[src/rtl/fsk_symbol_rx_if.sv]
// fsk_symbol_rx_if: sample-side and result-side signals of the FSK symbol receiver.
//   SAMP      sample strobe, one-cycle pulse per sample
//   ALIGN     symbol-boundary marker, only meaningful together with SAMP
//   RX_REAL   real sign bit of the 1-bit I/Q stream
//   RX_IMAG   imaginary sign bit of the 1-bit I/Q stream
//   ROT       signed net quarter turns measured over the last symbol
//   ROT_VALID one-cycle pulse when ROT updates
//   LOCKED    ALIGN tracking established
//   ERR_CNT   saturating count of half-turn (ambiguous) transitions
// master = sample source / result consumer, slave = the receiver.
interface fsk_symbol_rx_if #(
  parameter int CNT_W = 8,
  parameter int ERR_W = 8
);
  logic                    SAMP;
  logic                    ALIGN;
  logic                    RX_REAL;
  logic                    RX_IMAG;
  logic signed [CNT_W-1:0] ROT;
  logic                    ROT_VALID;
  logic                    LOCKED;
  logic [ERR_W-1:0]        ERR_CNT;

  modport master (
    output SAMP, ALIGN, RX_REAL, RX_IMAG,
    input  ROT, ROT_VALID, LOCKED, ERR_CNT
  );

  modport slave (
    input  SAMP, ALIGN, RX_REAL, RX_IMAG,
    output ROT, ROT_VALID, LOCKED, ERR_CNT
  );
endinterface

[src/rtl/fsk_symbol_rx.sv]
// fsk_symbol_rx: measures net phase rotation of a 1-bit I/Q stream in quarter
// turns over each symbol and reports it as a signed tone value, while tracking
// the symbol boundary marker.
//   CLOCK  system clock
//   RESET  asynchronous active-high reset
//   bus    fsk_symbol_rx_if slave modport (sample inputs, rotation results)
module fsk_symbol_rx #(
  parameter int SYMB_LEN = 128,
  parameter int CNT_W    = 8,
  parameter int ERR_W    = 8
) (
  input  logic            CLOCK,
  input  logic            RESET,
  fsk_symbol_rx_if.slave  bus
);

  localparam int CW = (SYMB_LEN > 2) ? $clog2(SYMB_LEN) : 1;
  localparam logic [CW-1:0] LAST = CW'(SYMB_LEN - 1);
  // Symmetric saturation limits so a tone and its mirror report equal magnitude.
  localparam logic signed [CNT_W:0] ACC_MAX = $signed({2'b00, {(CNT_W-1){1'b1}}});
  localparam logic signed [CNT_W:0] ACC_MIN = -ACC_MAX;

  typedef enum logic [1:0] {IDLE, HUNT, LOCK} state_t;

  state_t                  state_q, state_d;
  logic [1:0]              q_prev_q, q_prev_d;
  logic signed [CNT_W-1:0] acc_q, acc_d;
  logic [CW-1:0]           cnt_q, cnt_d;
  logic signed [CNT_W-1:0] rot_q, rot_d;
  logic                    rot_valid_q, rot_valid_d;
  logic [ERR_W-1:0]        err_q, err_d;

  logic [1:0]              q_cur;
  logic [1:0]              diff;
  logic signed [CNT_W:0]   step;
  logic signed [CNT_W:0]   sum;
  logic signed [CNT_W:0]   sum_sat;
  logic                    at_last;
  logic                    boundary;

  always_comb begin
    // Gray-ordered quadrant index so one quarter turn changes q by exactly 1.
    case ({bus.RX_REAL, bus.RX_IMAG})
      2'b10:   q_cur = 2'd0;
      2'b11:   q_cur = 2'd1;
      2'b01:   q_cur = 2'd2;
      default: q_cur = 2'd3;
    endcase

    diff = q_cur - q_prev_q;
    case (diff)
      2'd1:    step = (CNT_W+1)'(1);
      2'd3:    step = -(CNT_W+1)'(1);
      default: step = '0;
    endcase

    sum = {acc_q[CNT_W-1], acc_q} + step;
    if (sum > ACC_MAX)      sum_sat = ACC_MAX;
    else if (sum < ACC_MIN) sum_sat = ACC_MIN;
    else                    sum_sat = sum;

    at_last  = (cnt_q == LAST);
    boundary = at_last || bus.ALIGN;

    state_d     = state_q;
    q_prev_d    = q_prev_q;
    acc_d       = acc_q;
    cnt_d       = cnt_q;
    rot_d       = rot_q;
    rot_valid_d = 1'b0;
    err_d       = err_q;

    if (bus.SAMP) begin
      q_prev_d = q_cur;
      case (state_q)
        IDLE: begin
          // First sample only provides a phase reference.
          state_d = HUNT;
        end
        HUNT, LOCK: begin
          // A half turn has no defined direction: count it, contribute nothing.
          if (diff == 2'd2 && err_q != {ERR_W{1'b1}}) begin
            err_d = err_q + ERR_W'(1);
          end
          if (boundary) begin
            rot_d       = sum_sat[CNT_W-1:0];
            rot_valid_d = 1'b1;
            acc_d       = '0;
            cnt_d       = '0;
          end else begin
            acc_d = sum_sat[CNT_W-1:0];
            cnt_d = cnt_q + CW'(1);
          end
          if (state_q == HUNT) begin
            if (bus.ALIGN) state_d = LOCK;
          end else if (bus.ALIGN != at_last) begin
            // Marker and free-running count disagree: tracking lost.
            state_d = HUNT;
          end
        end
        default: state_d = IDLE;
      endcase
    end
  end

  always_ff @(posedge CLOCK or posedge RESET) begin
    if (RESET) begin
      state_q     <= IDLE;
      q_prev_q    <= '0;
      acc_q       <= '0;
      cnt_q       <= '0;
      rot_q       <= '0;
      rot_valid_q <= 1'b0;
      err_q       <= '0;
    end else begin
      state_q     <= state_d;
      q_prev_q    <= q_prev_d;
      acc_q       <= acc_d;
      cnt_q       <= cnt_d;
      rot_q       <= rot_d;
      rot_valid_q <= rot_valid_d;
      err_q       <= err_d;
    end
  end

  assign bus.ROT       = rot_q;
  assign bus.ROT_VALID = rot_valid_q;
  assign bus.LOCKED    = (state_q == LOCK);
  assign bus.ERR_CNT   = err_q;

endmodule

[src/flat_wrapper.sv]
// flat-port wrapper written by rule: the top's interface ports become plain ports
module fsk_symbol_rx_flat 
#(
  parameter int SYMB_LEN = 128,
  parameter int CNT_W    = 8,
  parameter int ERR_W    = 8
)
  (CLOCK, RESET, bus_SAMP, bus_ALIGN, bus_RX_REAL, bus_RX_IMAG, bus_ROT, bus_ROT_VALID, bus_LOCKED, bus_ERR_CNT);
  fsk_symbol_rx_if #(.CNT_W(CNT_W), .ERR_W(ERR_W)) bus_i ();
  input  logic CLOCK;
  input  logic RESET;
  input wire logic [$bits(bus_i.SAMP)-1:0] bus_SAMP;
  input wire logic [$bits(bus_i.ALIGN)-1:0] bus_ALIGN;
  input wire logic [$bits(bus_i.RX_REAL)-1:0] bus_RX_REAL;
  input wire logic [$bits(bus_i.RX_IMAG)-1:0] bus_RX_IMAG;
  output wire logic [$bits(bus_i.ROT)-1:0] bus_ROT;
  output wire logic [$bits(bus_i.ROT_VALID)-1:0] bus_ROT_VALID;
  output wire logic [$bits(bus_i.LOCKED)-1:0] bus_LOCKED;
  output wire logic [$bits(bus_i.ERR_CNT)-1:0] bus_ERR_CNT;
  assign bus_i.SAMP = bus_SAMP;
  assign bus_i.ALIGN = bus_ALIGN;
  assign bus_i.RX_REAL = bus_RX_REAL;
  assign bus_i.RX_IMAG = bus_RX_IMAG;
  assign bus_ROT = bus_i.ROT;
  assign bus_ROT_VALID = bus_i.ROT_VALID;
  assign bus_LOCKED = bus_i.LOCKED;
  assign bus_ERR_CNT = bus_i.ERR_CNT;
  fsk_symbol_rx #(.SYMB_LEN(SYMB_LEN), .CNT_W(CNT_W), .ERR_W(ERR_W)) u_core (.CLOCK(CLOCK), .RESET(RESET), .bus(bus_i));
endmodule
[config.mk]
export PLATFORM = ihp-sg13g2
export DESIGN_NAME = fsk_symbol_rx_flat
export DESIGN_NICKNAME = d
export VERILOG_FILES = /design/src/rtl/fsk_symbol_rx_if.sv /design/src/rtl/fsk_symbol_rx.sv /design/src/flat_wrapper.sv
export SDC_FILE = /design/constraint.sdc
export NUM_CORES = 1
export LEC_CHECK = 0
export ABC_AREA = 0
export ABC_CLOCK_PERIOD_IN_PS = 1810
export BUFFER_PORTS_ARGS = -buffer_cell sg13g2_buf_2
export CAP_MARGIN = 15
export CELL_PAD_IN_SITES_DETAIL_PLACEMENT = 0
export CELL_PAD_IN_SITES_GLOBAL_PLACEMENT = 1
export CORE_UTILIZATION = 47
export DETAILED_ROUTE_END_ITERATION = 16
export PLACE_DENSITY_LB_ADDON = 0.2
export REMOVE_ABC_BUFFERS = 1
export SLEW_MARGIN = 30
export SYNTH_ARGS = -nofsm -noshare
export SYNTH_HDL_FRONTEND = slang
export SYNTH_SLANG_ARGS = --single-unit
export TNS_END_PERCENT = 20
[constraint.sdc]
create_clock -name CLOCK -period 1.81 [get_ports CLOCK]
set_clock_uncertainty 0.1 [all_clocks]
set_input_delay 0.2715 -clock CLOCK [delete_from_list [all_inputs] [get_ports CLOCK]]
set_output_delay 0.2715 -clock CLOCK [all_outputs]
set_load 0.02 [all_outputs]
==> impl_metrics.json, run 1 <==
{
  "vias": 1912,
  "power_switching_share_pct": 30.7,
  "cts_made_buffers": 9,
  "synth_cell_types": 33,
  "drv_fanout": 0,
  "dr.pass1.iters": 4,
  "first_global_vias": 1941,
  "p_sw_mw": 0.883,
  "clockRootBuffer": "buf_4",
  "cts.sinks": 36,
  "fin_util_pct": 54.9,
  "rsz0062_at_grt": "no",
  "clockPowerShare_pct": 12.9,
  "arrival_ns": 1.63,
  "critPathRequiredTime_ns": 1.82,
  "fp-row-count": 23,
  "cts_resized": 0,
  "coreArea_um2": 7930,
  "synth_warnings": 1,
  "drt_iter0_drc": 74,
  "drive_gt1_share_pct": 13.2,
  "synth_common_cells": "36 x dfrbpq_1, 36 x o21ai_1, 28 x nand2_1, 17 x xnor2_1",
  "setup-tns-final_ns": 0,
  "area_delta_synth_final_pct": 9.55,
  "finalSetupViolCount": 0,
  "synth_top_cell_by_area": "dfrbpq_1",
  "antenna_found_initial": 0,
  "min_period_ns": 1.62,
  "io_buffers": 23,
  "synth-seq-area-share_pct": 44.4,
  "fill_cells": 462,
  "timing.critical_path.slowest_stage_cell": "nand4_1",
  "synth.avg_cell_area_um2": 15.3,
  "status": "finished, final reports clean",
  "finalPower_mw": 2.87,
  "htreeDepth": 3,
  "maxCapViolCount": 0,
  "place.gp.congestion": 0.469,
  "cts_tree": "built",
  "fp.dieW_um": 127,
  "worstMarginPinSlew_ns": 0.406,
  "crit_type": "flop to flop",
  "p_seq_share_pct": 55.3,
  "report.final.slew_viol_count": 0,
  "cts_buffer_depth": 2,
  "vias_per_cell": 6.33,
  "synthDominantCellAreaShare_pct": 44.4,
  "fin_area_um2": 4350,
  "grt_max_degree": 9,
  "route.detailed.drc": 0,
  "rrSetupSlack_ns": 0.19,
  "max_stage_delay_ns": 0.32,
  "grt_use_total_pct": 6.37,
  "die_y_um": 127,
  "netlist_instances": 259,
  "hold_viol": 0,
  "antenna_cells": 0,
  "worstHoldPathType": "input pin to flop",
  "antenna_left": 0,
  "start_util_pct": 50.1,
  "vdd_drop_max_mv": 8.45,
  "post_dp_cell_area_um2": 4200,
  "slew_headroom_pct": 83.8,
  "dieArea_um2": 16100,
  "io_pins": 24,
  "synth_seq_cells": 36,
  "period_share_pct": 89.6,
  "finalNetCount": 306,
  "n_tap_cell": 0,
  "hpwl_um": 5400,
  "grt_pass1_wl_um": 11300,
  "regArea_um2": 1760,
  "clock_latency_ns": 0.22,
  "p_int_mw": 1.99,
  "crit_family": "simple AND/OR/NAND/NOR gates",
  "totalWireLength_um": 7000,
  "crit_path_start_kind": "flop",
  "cts_setup_buffers": 0,
  "holdBufCountCts": 0,
  "overflow": 0,
  "crit_buf_inv": 0,
  "routedWlPerCell_um": 23.2,
  "comb_power_share_pct": 31.8,
  "fmax_ghz": 0.617,
  "crit_chain": "or3_2 -> nor4_1 -> nand4_1 -> and2_1 -> a22oi_1 -> o21ai_1",
  "synthFlopType": "dfrbpq_1",
  "synthesis.area_um2": 3970,
  "multiInputGateArea_um2": 2000,
  "synth_area_leaders": "dfrbpq_1 44%, o21ai_1 8.2%, xnor2_1 6.2%",
  "clkTransAtPathRegs_ns": 0.04,
  "power_density_nw_per_um2": 661,
  "critPathMaxFanout": 7,
  "p_leak_nw": 242,
  "cp-end-kind": "flop"
}
==> per-layer routing <==
layer	GRT usage, %	vias to the layer above	wire length [um]
Metal5	0	-	6
Metal4	0	2	87
Metal3	11.1	31	3450
Metal2	14.8	863	3450
Metal1	-	1016	-
==> cells in the final DEF (no fill, tap or decap), types with 6 or more instances in the layout <==
| cell type | synthesis | final |
|---|---|---|
| inv_1 | 16 | 20 |
| dfrbpq_1 | 36 | 36 |
| nor3_1 | 6 | 6 |
| xnor2_1 | 17 | 17 |
| a21oi_1 | 12 | 12 |
| mux2_1 | 6 | 6 |
| a22oi_1 | 8 | 8 |
| o21ai_1 | 36 | 36 |
| buf_1 | 8 | 19 |
| nand3_1 | 16 | 16 |
| nor2_1 | 15 | 15 |
| buf_4 | 2 | 9 |
| buf_2 | 1 | 23 |
| and2_1 | 11 | 11 |
| nand2_1 | 28 | 28 |
==> registers in the layout, indices dropped and copies added (netlist names) <==
signal and cells:
u_core.bus.ERR_CNT 8, u_core.bus.ROT_VALID 1, u_core.bus.ROT 8, u_core.q_prev_q 2, u_core.acc_q 8, u_core.cnt_q 7
u_core.state_q 2
==> metrics by stage <==
step	cells	worst slack (ns)	hold WS, ns
final	302	0.189	0.126
after global routing	302	0.146	0.125
after CTS	302	0.219	0.113
after detailed placement	289	0.153	0.175
after global placement	289	0.161	0.171
after floorplan	247	0.303	0.180
==> worst paths after layout <==
check / to / from / depth (start not counted)
worst max-delay path: u_core.acc_q[4]$_DFFE_PP0P_ / u_core.acc_q[2]$_DFFE_PP0P_ / 6
worst min-delay path: u_core.cnt_q[3]$_DFFE_PP0P_ / bus_ALIGN / 2
worst max register to register: u_core.acc_q[4]$_DFFE_PP0P_ / u_core.acc_q[2]$_DFFE_PP0P_ / 6
worst min register to register: u_core.bus.ROT[3]$_DFFE_PP0P_ / u_core.bus.ROT[3]$_DFFE_PP0P_ / 2
max in group asynchronous: u_core.bus.ROT[5]$_DFFE_PP0P_ / RESET / 3
min in group asynchronous: u_core.bus.ROT[3]$_DFFE_PP0P_ / RESET / 2
==> area by class of cell <==
| type | count | share of cell area [%] |
|---|---|---|
| sequential | 36 | 40.6 |
| clock buffer | 9 | 3.00 |
| clock inverter | 4 | 0.501 |
| inverter | 16 | 2.00 |
| timing repair buffer | 42 | 7.97 |
| multi-input combinational | 195 | 46.0 |
==> worst reg2reg max path, stage by stage, from the launching register on <==
cell and delay [ns]:
dfrbpq_1 0.24, or3_2 0.24, nor4_1 0.19, nand4_1 0.32
and2_1 0.25, a22oi_1 0.12, o21ai_1 0.05
==> power groups by stage <==
stage	Sequential, mW	Combinational [mW]	Clock, mW
3_3_place_gp	1.60	0.901	0
6_report	1.59	0.913	0.371
5_1_grt	1.62	1.02	0.419
2_1_floorplan	1.64	0.560	0
3_5_place_dp	1.60	0.910	0
4_1_cts	1.59	0.911	0.384
==> kinds of logic (layout without fill, tap and decap cells) <==
| family | after synthesis | count (layout) | share of synthesized area [%] |
|---|---|---|---|
| simple gates | 106 | 106 | 24.2 |
| compound gates | 61 | 61 | 15.0 |
| flops | 36 | 36 | 44.4 |
| buf+inv | 28 | 71 | 5.21 |
| xor+xnor | 19 | 19 | 6.95 |
| mux | 9 | 9 | 4.25 |
Note: power is estimated with default switching activity, not from simulation.
==> run 2: changes to the inputs <==
--- a/config.mk
+++ b/config.mk
@@ -6,12 +6,12 @@
 export NUM_CORES = 1
 export LEC_CHECK = 0
 export ABC_AREA = 0
-export ABC_CLOCK_PERIOD_IN_PS = 1810
+export ABC_CLOCK_PERIOD_IN_PS = 2100
 export BUFFER_PORTS_ARGS = -buffer_cell sg13g2_buf_2
 export CAP_MARGIN = 15
 export CELL_PAD_IN_SITES_DETAIL_PLACEMENT = 0
 export CELL_PAD_IN_SITES_GLOBAL_PLACEMENT = 1
-export CORE_UTILIZATION = 47
+export CORE_UTILIZATION = 50
 export DETAILED_ROUTE_END_ITERATION = 16
 export PLACE_DENSITY_LB_ADDON = 0.2
 export REMOVE_ABC_BUFFERS = 1
==> constraint.sdc (replaced) <==
create_clock -name CLOCK -period 2.1 [get_ports CLOCK]
set_clock_uncertainty 0.1 [all_clocks]
set_input_delay 0.315 -clock CLOCK [delete_from_list [all_inputs] [get_ports CLOCK]]
set_output_delay 0.315 -clock CLOCK [all_outputs]
set_load 0.02 [all_outputs]
==> impl_metrics.json, run 2 (same netlist as run 1, synthesis figures left out) <==
{
  "clockPowerShare_pct": 13.2,
  "vias": 1848,
  "report.final.slew_viol_count": 0,
  "hpwl_um": 5220,
  "htreeDepth": 3,
  "crit_path_start_kind": "flop",
  "first_global_vias": 1860,
  "drt_iter0_drc": 115,
  "clock_latency_ns": 0.22,
  "fmax_ghz": 0.655,
  "dieArea_um2": 15400,
  "rsz0062_at_grt": "no",
  "crit_family": "simple AND/OR/NAND/NOR gates",
  "start_util_pct": 51.4,
  "drive_gt1_share_pct": 13.3,
  "max_stage_delay_ns": 0.25,
  "dr.pass1.iters": 4,
  "clkTransAtPathRegs_ns": 0.04,
  "final_cell_mix": "36 x o21ai_1, 36 x dfrbpq_1, 28 x nand2_1, 23 x buf_2, 20 x inv_1",
  "p_sw_mw": 0.753,
  "drv_fanout": 0,
  "finalSetupViolCount": 0,
  "gr-max-usage-layer": "Metal2",
  "cts_made_buffers": 9,
  "finalNetCount": 304,
  "multiInputGateArea_um2": 2000,
  "overflow": 0,
  "power_density_nw_per_um2": 569,
  "grt_max_degree": 9,
  "p_leak_nw": 226,
  "power_switching_share_pct": 30.5,
  "routedWlPerCell_um": 22.6,
  "fin_util_pct": 56.1,
  "die_y_um": 124,
  "regArea_um2": 1760,
  "timing.critical_path.slowest_stage_cell": "dfrbpq_1",
  "metal3_usage_pct": 9.15,
  "period_share_pct": 72.8,
  "fp-row-count": 23,
  "crit_buf_inv": 2,
  "comb_power_share_pct": 31.4,
  "area_delta_synth_final_pct": 9.19,
  "critPathRequiredTime_ns": 2.10,
  "n_tap_cell": 0,
  "grt_use_total_pct": 6.37,
  "grt_util_metal4_pct": 0.0610,
  "vdd_drop_max_mv": 3.92,
  "holdBufCountCts": 0,
  "fin_ws_ns": 0.572,
  "pre_cts_ws_ns": 0.411,
  "clockRootBuffer": "buf_4",
  "critPathMaxFanout": 8,
  "crit_chain": "and4_1 -> and4_2 -> o21ai_1 -> buf_1 -> buf_1 -> o21ai_1",
  "fill_cells": 451,
  "maxCapViolCount": 0,
  "status": "finished, final reports clean",
  "arrival_ns": 1.52,
  "hold_viol": 0,
  "slew_headroom_pct": 88.7,
  "min_period_ns": 1.53,
  "io_pins": 24,
  "globalRoutemetal2Util_pct": 17.3,
  "io_buffers": 23,
  "setup-tns-final_ns": 0,
  "finalPower_mw": 2.47,
  "route.detailed.drc": 0,
  "p_int_mw": 1.71,
  "cts_tree": "built",
  "antenna_found_initial": 0,
  "crit_type": "flop to flop",
  "vias_per_cell": 6.16,
  "worstHoldPathType": "flop to flop",
  "coreArea_um2": 7720,
  "cts_resized": 0,
  "place.gp.congestion": 0.445,
  "cts.sinks": 36,
  "cp-end-kind": "flop",
  "fp.dieW_um": 124,
  "p_seq_share_pct": 55.4,
  "cts_setup_buffers": 0,
  "antenna_left": 0,
  "hold-worst-slack_ns": 0.183,
  "grt_pass1_wl_um": 11200,
  "totalWireLength_um": 6770,
  "worstMarginPinSlew_ns": 0.284,
  "cts_buffer_depth": 2,
  "antenna_cells": 0
}
==> run 2: cell types whose count changed in the layout (fill, tap and decap cells not counted) <==
cell / previous run / this run
buf_1: 19 / 17
==> run 2: tightest hold or removal path, stage by stage, from the launching register on <==
cell and delay [ns]:
dfrbpq_1 0.18, nand2_1 0.03, o21ai_1 0.04
==> run 2: area by class of cell <==
cell class              instances  share of cell area [%]
repair buffers                 40                    7.66
multi-input cells             195                    46.1
clock inverters                 4                   0.502
flip-flops and latches         36                    40.7
clock buffers                   9                    3.01
inverters                      16                    2.01
==> run 2: stage by stage <==
stage          cell area (um2)  std cells
2_1_floorplan             3850        247
3_3_place_gp              4180        287
3_5_place_dp              4180        287
4_1_cts                   4330        300
5_1_grt                   4330        300
6_report                  4330        300
==> run 2: per-layer routing <==
layer | vias up | routed length (um)
Metal4 | 0 | 54
Metal3 | 12 | 2690
Metal2 | 824 | 4030
Metal5 | - | 0
Metal1 | 1012 | -
==> run 2: final timing paths <==
kind | startpoint | endpoint | slack (ns) | depth (start not counted)
min reg2reg | u_core.bus.ROT[7]$_DFFE_PP0P_ | u_core.bus.ROT[7]$_DFFE_PP0P_ | 0.18 | 2
min | u_core.bus.ROT[7]$_DFFE_PP0P_ | u_core.bus.ROT[7]$_DFFE_PP0P_ | 0.18 | 2
max reg2reg | u_core.cnt_q[0]$_DFFE_PP0P_ | u_core.bus.ROT[4]$_DFFE_PP0P_ | 0.57 | 6
max | u_core.cnt_q[0]$_DFFE_PP0P_ | u_core.bus.ROT[4]$_DFFE_PP0P_ | 0.57 | 6
min in group asynchronous | RESET | u_core.bus.ROT[2]$_DFFE_PP0P_ | 0.42 | 3
max in group asynchronous | RESET | u_core.cnt_q[5]$_DFFE_PP0P_ | 1.18 | 4
==> run 2: power by group through the flow <==
stage	logic (mW)	registers (mW)	clock network, mW
after global placement	0.774	1.38	0
after global routing	0.866	1.40	0.360
after detailed placement	0.776	1.38	0
final	0.774	1.37	0.325
after CTS	0.780	1.37	0.334
after floorplan	0.483	1.41	0
